--- src/rtl/demux_1_n_stream.sv ---
// Registered 1:N stream demultiplexer with per-channel valid/ready slots,
// broadcast mode and a saturating counter of words dropped for a bad select.
module demux_1_n_stream #(
    parameter int N_OUT  = 4,
    parameter int SEL_W  = 2,
    parameter int DATA_W = 8,
    parameter int CNT_W  = 8
) (
    input  logic                    clk,
    input  logic                    rst_n,
    input  logic                    in_valid,
    output logic                    in_ready,
    input  logic [DATA_W-1:0]       in_data,
    input  logic [SEL_W-1:0]        in_sel,
    input  logic                    in_bcast,
    output logic [N_OUT-1:0]        out_valid,
    input  logic [N_OUT-1:0]        out_ready,
    output logic [N_OUT*DATA_W-1:0] out_data,
    output logic                    sel_err,
    output logic [CNT_W-1:0]        drop_cnt
);

    localparam logic [SEL_W:0] N_OUT_W = N_OUT[SEL_W:0];

    logic [N_OUT-1:0] free;
    logic [N_OUT-1:0] target;
    logic [N_OUT-1:0] load;
    logic             sel_ok;
    logic             accept;
    logic             drop;

    assign free   = ~out_valid | out_ready;
    assign sel_ok = {1'b0, in_sel} < N_OUT_W;

    // Broadcast targets every slot; otherwise a one-hot decode of in_sel.
    always_comb begin
        target = '0;
        for (int k = 0; k < N_OUT; k++) begin
            target[k] = in_bcast || (in_sel == SEL_W'(k));
        end
    end

    // A bad select is always accepted so the producer never stalls on it.
    always_comb begin
        in_ready = 1'b0;
        if (rst_n) begin
            if (in_bcast) begin
                in_ready = &free;
            end else if (!sel_ok) begin
                in_ready = 1'b1;
            end else begin
                in_ready = |(target & free);
            end
        end
    end

    assign accept = in_valid && in_ready;
    assign drop   = accept && !in_bcast && !sel_ok;
    assign load   = (accept && (in_bcast || sel_ok)) ? target : '0;

    always_ff @(posedge clk) begin
        if (!rst_n) begin
            out_valid <= '0;
            out_data  <= '0;
            sel_err   <= 1'b0;
            drop_cnt  <= '0;
        end else begin
            sel_err <= drop;
            if (drop && (drop_cnt != {CNT_W{1'b1}})) begin
                drop_cnt <= drop_cnt + CNT_W'(1);
            end
            for (int k = 0; k < N_OUT; k++) begin
                if (load[k]) begin
                    out_valid[k]                  <= 1'b1;
                    out_data[k*DATA_W +: DATA_W] <= in_data;
                end else if (out_ready[k]) begin
                    out_valid[k] <= 1'b0;
                end
            end
        end
    end

endmodule

--- config.mk ---
export PLATFORM = ihp-sg13g2
export DESIGN_NAME = demux_1_n_stream
export DESIGN_NICKNAME = d
export VERILOG_FILES = /design/src/rtl/demux_1_n_stream.sv
export SDC_FILE = /design/constraint.sdc
export NUM_CORES = 1
export LEC_CHECK = 0
export ABC_CLOCK_PERIOD_IN_PS = 3000
export CORE_MARGIN = 17
export CORE_UTILIZATION = 27
export CTS_BUF_LIST = sg13g2_buf_4
export DETAILED_ROUTE_END_ITERATION = 7
export DONT_BUFFER_PORTS = 1
export PLACE_DENSITY = 0.4
export RECOVER_POWER = 100
export SETUP_SLACK_MARGIN = 0.1
export SYNTH_ARGS = -nofsm -noshare
export SYNTH_HDL_FRONTEND = slang
export SYNTH_SLANG_ARGS = --single-unit
--- constraint.sdc ---
create_clock -name clk -period 3 [get_ports clk]
set_input_delay 0.45 -clock clk [delete_from_list [all_inputs] [get_ports clk]]
set_output_delay 0.45 -clock clk [all_outputs]
set_load 0.02 [all_outputs]
# Yosys cells after proc, flatten, opt, wreduce, memory -nomap -nowiden
# Index checks and enable logic that the tools add are counted.
# Widths: inputs -> output; s select.
[totals] ff_bits=36 elab_cells=37
[op_classes] eq_ne=3 n_bitwise=3 reduce_logical=12 muxes=11
[op_table] op="$mux 1" count=10
[op_table] op="$reduce_bool 2->1" count=4
[op_table] op="$and 4x4->4" count=1
[op_table] op="$eq 2x2->1 const B" count=2
[op_table] op="$logic_or 1x1->1" count=4
[op_table] op="$mux 4" count=1
[op_table] op="$not 4->4" count=1
[op_table] op="$or 4x4->4" count=1
[op_table] op="$reduce_and 4->1" count=1
[op_table] op="$reduce_or 4->1" count=1
[op_table] op="$eq 2x1->1 const B" count=1
[op_table] op="$logic_not 2->1" count=1
[op_table] op="$logic_and 1x1->1" count=1

# Logic depth before layout (Yosys ltp)
[depth] depth_word=9 mapped_depth=6 ltp_nobuf=5

# Worst setup path after synthesis
# Ideal clock, no wire load.
[synth_path] path_type="input-to-output" start="input out_ready[2]" end="output in_ready" arrival_ns=0.919 setup_slack_ns=1.631 stages=4 path_cell_list="nand2b_1 -> o21ai_1 -> or3_1 -> nor2_1"
[synth_between] elab_chain_len=5 elab_cells_between_ends=6
[synth_lines] item="start: declaration" line_no="17" rtl="input logic [N_OUT-1:0] out_ready,"
[synth_lines] item="$or 4x4->4 (*)" line_no="32" rtl="assign free = ~out_valid | out_ready;"
[synth_lines] item="$and 4x4->4" line_no="52" rtl="in_ready = |(target & free);"
[synth_lines] item="$reduce_or 4->1" line_no="52"
[synth_lines] item="$mux 1 (*)" line_no="47" rtl="if (in_bcast) begin"
[synth_lines] item="$mux 1 (*)" line_no="46" rtl="if (rst_n) begin"
[synth_lines] item="end: declaration" line_no="12" rtl="output logic in_ready,"
# Every way passes the cells marked *; elsewhere a longest branch is shown, timed or not.

# Worst setup path in the final report
[layout_path] start="register out_valid[2]" end="register out_data[13]"
[layout_between] elab_chain_len=8 elab_cells_between_ends=9
[layout_lines] item="start: declaration" line_no="16" rtl="output logic [N_OUT-1:0] out_valid,"
[layout_lines] item="start signal: assignment" line_no="63" rtl="out_valid <= '0;"
[layout_lines] item="start signal: indexed assignment" line_no="74" rtl="out_valid[k] <= 1'b1;"
[layout_lines] item="start signal: indexed assignment" line_no="77" rtl="out_valid[k] <= 1'b0;"
[layout_lines] item="$not 4->4 (*)" line_no="32"
[layout_lines] item="$or 4x4->4 (*)" line_no="32"
[layout_lines] item="$and 4x4->4" line_no="52"
[layout_lines] item="$reduce_or 4->1" line_no="52"
[layout_lines] item="$mux 1 (*)" line_no="47"
[layout_lines] item="$mux 1 (*)" line_no="46"
[layout_lines] item="$logic_and 1x1->1 (*)" line_no="57" rtl="assign accept = in_valid && in_ready;"
[layout_lines] item="$mux 4 (*)" line_no="59" rtl="assign load = (accept && (in_bcast || sel_ok)) ? target : '0;"
[layout_lines] item="end signal: indexed assignment" line_no="75" rtl="out_data[k*DATA_W +: DATA_W] <= in_data;"
[layout_lines] item="end: declaration" line_no="18" rtl="output logic [N_OUT*DATA_W-1:0] out_data,"
# Marked as above.
# A chain may end at the register's enable or synchronous reset.

==> flow_summary.json <==
{
  "r2r_end": "out_data[13]$_SDFFE_PN0P_",
  "crit_fanout": 5,
  "critPathLaunch": "out_valid[2]$_SDFFE_PN0P_",
  "syn2layout_area_growth_pct": 11.0,
  "drv_cap": 0,
  "grt_setup_unrepaired": "false",
  "yosys_warnings": 1,
  "postCtsSetupRepairBufs": 0,
  "power_density_nw_per_um2": 297,
  "drc": 0,
  "cts_tree": "done",
  "first_iter_violations": 34,
  "holdCritPathClass": "input pin to flip-flop",
  "regArea_um2": 1760,
  "drt_pre_antenna_iters": 4,
  "rrSetupSlack_ps": 1530,
  "cts_inserted_buffers": 9,
  "clock_skew_ps": 4.77,
  "max_stage_delay_ps": 340,
  "clkSinkCount": 36,
  "worstSetupEndpoint": "out_data[13]$_SDFFE_PN0P_",
  "rr_worst_depth": 6,
  "drt_wl_total_mm": 6.47,
  "grt_pass1_wl_mm": 9.22,
  "post-route-period-util_pct": 49.2,
  "fp.dieArea_um2": 19800,
  "drv_slew": 0,
  "drv_fanout": 0,
  "synth_area_um2": 3080,
  "use_metal2_pct": 11.9,
  "dr_wl_metal4_um": 35,
  "worst_pin_slew_ps": 325,
  "grt_pass1_vias": 1135,
  "setup_ws_ps": 1530,
  "rr_startpoint": "out_valid[2]$_SDFFE_PN0P_",
  "io_pins": 64,
  "max_slew_margin_pct": 87.1,
  "insertion_delay_ps": 230,
  "rows": 27,
  "synth_cell_types": 18,
  "synth_seq_cells": 36,
  "postLayoutCellArea_um2": 3420,
  "diodes": 0,
  "final-setup-viol-count": 0,
  "top_usage_layer": "Metal2",
  "syn_area_per_cell_um2": 20.4,
  "grt_max_degree": 35,
  "drive_above_1_share_pct": 4.64,
  "crit_path_end_kind": "flip-flop",
  "start_util_pct": 28.4,
  "wl_per_cell_um": 33.3,
  "htreeDepth": 3,
  "place.gp.congestion": 0.523,
  "hold_viol": 0,
  "num_tap_cells": 0,
  "fillers": 722,
  "ant_nets": 0,
  "fin_crit_ps": 1470,
  "grt-ovfl-total": 0,
  "cp-start-kind": "flip-flop",
  "wl_metal3_mm": 2.83,
  "io_buffers": 0,
  "syn_inst": 151,
  "dieWidth_um": 141,
  "nets": 210,
  "gr-usage-all-layers_pct": 4.69,
  "whs_ps": 345,
  "cp_slowest_cell": "nand3_1",
  "leakagePower_nw": 477,
  "ys_seq_area_share_pct": 57.2,
  "die_h_um": 141,
  "ys.flop_type": "dfrbpq_1",
  "cts-resized-gates": 0,
  "required_ps": 3110,
  "cts_hold_buf": 0,
  "worstSetupPathType": "flip-flop to flip-flop",
  "dr_total_vias": 1024,
  "vias_per_cell": 5.28,
  "path_cells": "nand2b_1 > o21ai_1 > nor3_1 > nand3_1 > buf_1 > mux2_1",
  "multiInputGateArea_um2": 1140,
  "post-place-ws_ps": 1270,
  "finalSetupTns_ps": 0,
  "max_clock_freq_mhz": 678,
  "cts_buffer_depth": 2,
  "vdd_drop_max_v": 0.00136,
  "outcome": "complete, no violations",
  "arrival_ps": 1590,
  "grt_antenna_before_repair": 0,
  "cts-root-buf": "buf_4",
  "grt_util_metal3_pct": 7.39,
  "wl_metal2_mm": 3.61,
  "coreArea_um2": 10900,
  "place_hpwl_mm": 4.94,
  "placedInstanceArea_um2": 3270,
  "clkTransAtPathRegs_ps": 40,
  "metal4_usage_pct": 0
}
==> critical path: cells and delay by family (launching register included) <==
kind / cells / cell delay [ps]
AND/OR/NAND/NOR: 3 / 610
buffers and inverters: 1 / 240
flip-flops: 1 / 230
multiplexers: 1 / 170
AO/OA/AOI/OAI: 1 / 100
==> worst min-delay path by stage <==
| stage | from | endpoint | cells after the start |
|---|---|---|---|
| floorplan | out_valid[1]$_SDFFE_PN0P_ | out_valid[1]$_SDFFE_PN0P_ | 2 |
| global route | in_data[4] | out_data[12]$_SDFFE_PN0P_ | 1 |
| CTS | in_data[6] | out_data[22]$_SDFFE_PN0P_ | 1 |
| detailed placement | out_valid[1]$_SDFFE_PN0P_ | out_valid[1]$_SDFFE_PN0P_ | 2 |
| finish | in_data[6] | out_data[22]$_SDFFE_PN0P_ | 1 |
| global placement | out_valid[3]$_SDFFE_PN0P_ | out_valid[3]$_SDFFE_PN0P_ | 2 |
==> Yosys cell counts, drive strengths merged (2+ instances only) <==
cell	instances	share of area, %
nor2	4	0.94
nand2b	6	1.8
dfrbpq	36	57
a21oi	10	2.9
inv	3	0.53
mux2	32	19
and2	32	9.4
or2	2	0.59
nand3	3	0.88
buf	17	5.0
==> area by class of cell <==
cell class	count	area share (%)
flip-flops and latches	36	51.5
repair buffers	4	0.848
clock inverters	4	0.636
tie cells	45	9.54
multi-input cells	93	33.2
inverters	3	0.477
clock buffers	9	3.82
==> where the power goes <==
| group | internal, mW | switching [mW] |
|---|---|---|
| Sequential | 0.689 | 0.0326 |
| Clock | 0.114 | 0.122 |
| Combinational | 0.0304 | 0.0296 |
==> metal layers <==
| layer | part of all wire, % | vias to the layer above |
|---|---|---|
| Metal3 | 44 | 8 |
| Metal5 | 0 | - |
| Metal4 | 0.54 | 0 |
| Metal1 | - | 559 |
| Metal2 | 56 | 457 |
==> sequential cells by signal, summed over array words and instances, names as in the netlist <==
register   flops
out_data      32
out_valid      4
==> stage by stage <==
step / util, % / power [mW] / cells
final: 31.5 / 1.02 / 194
after CTS: 31.5 / 1.03 / 194
after global routing: 31.5 / 1.06 / 194
after global placement: 30.1 / 0.789 / 181
after detailed placement: 30.1 / 0.790 / 181
after floorplan: - / 0.781 / 194
==> placed cells by master (no fill, tap or decap) <==
cell type / netlist / routed
or2_1: 2 / 2
nor3_1: 1 / 1
buf_4: 4 / 9
nand2b_1: 6 / 6
or3_1: 1 / 1
inv_1: 3 / 7
and2_1: 32 / 32
buf_1: 12 / 4
nor2_1: 4 / 4
nand3_1: 3 / 3
tiehi: 1 / 36
tielo: 1 / 9
a21oi_1: 10 / 10
mux2_1: 32 / 32
dfrbpq_1: 36 / 36
o21ai_1: 1 / 1
or4_1: 1 / 1
==> cell families (layout without fill, tap and decap cells) <==
logic type	count (synthesis)	in the layout	synth area share (%)
simple gates	50	50	14.8
flops	36	36	57.2
mux	32	32	18.8
buf+inv	20	20	5.53
compound gates	11	11	3.24
other cells	2	45	0.471
Note: power is estimated with default switching activity, not from simulation.
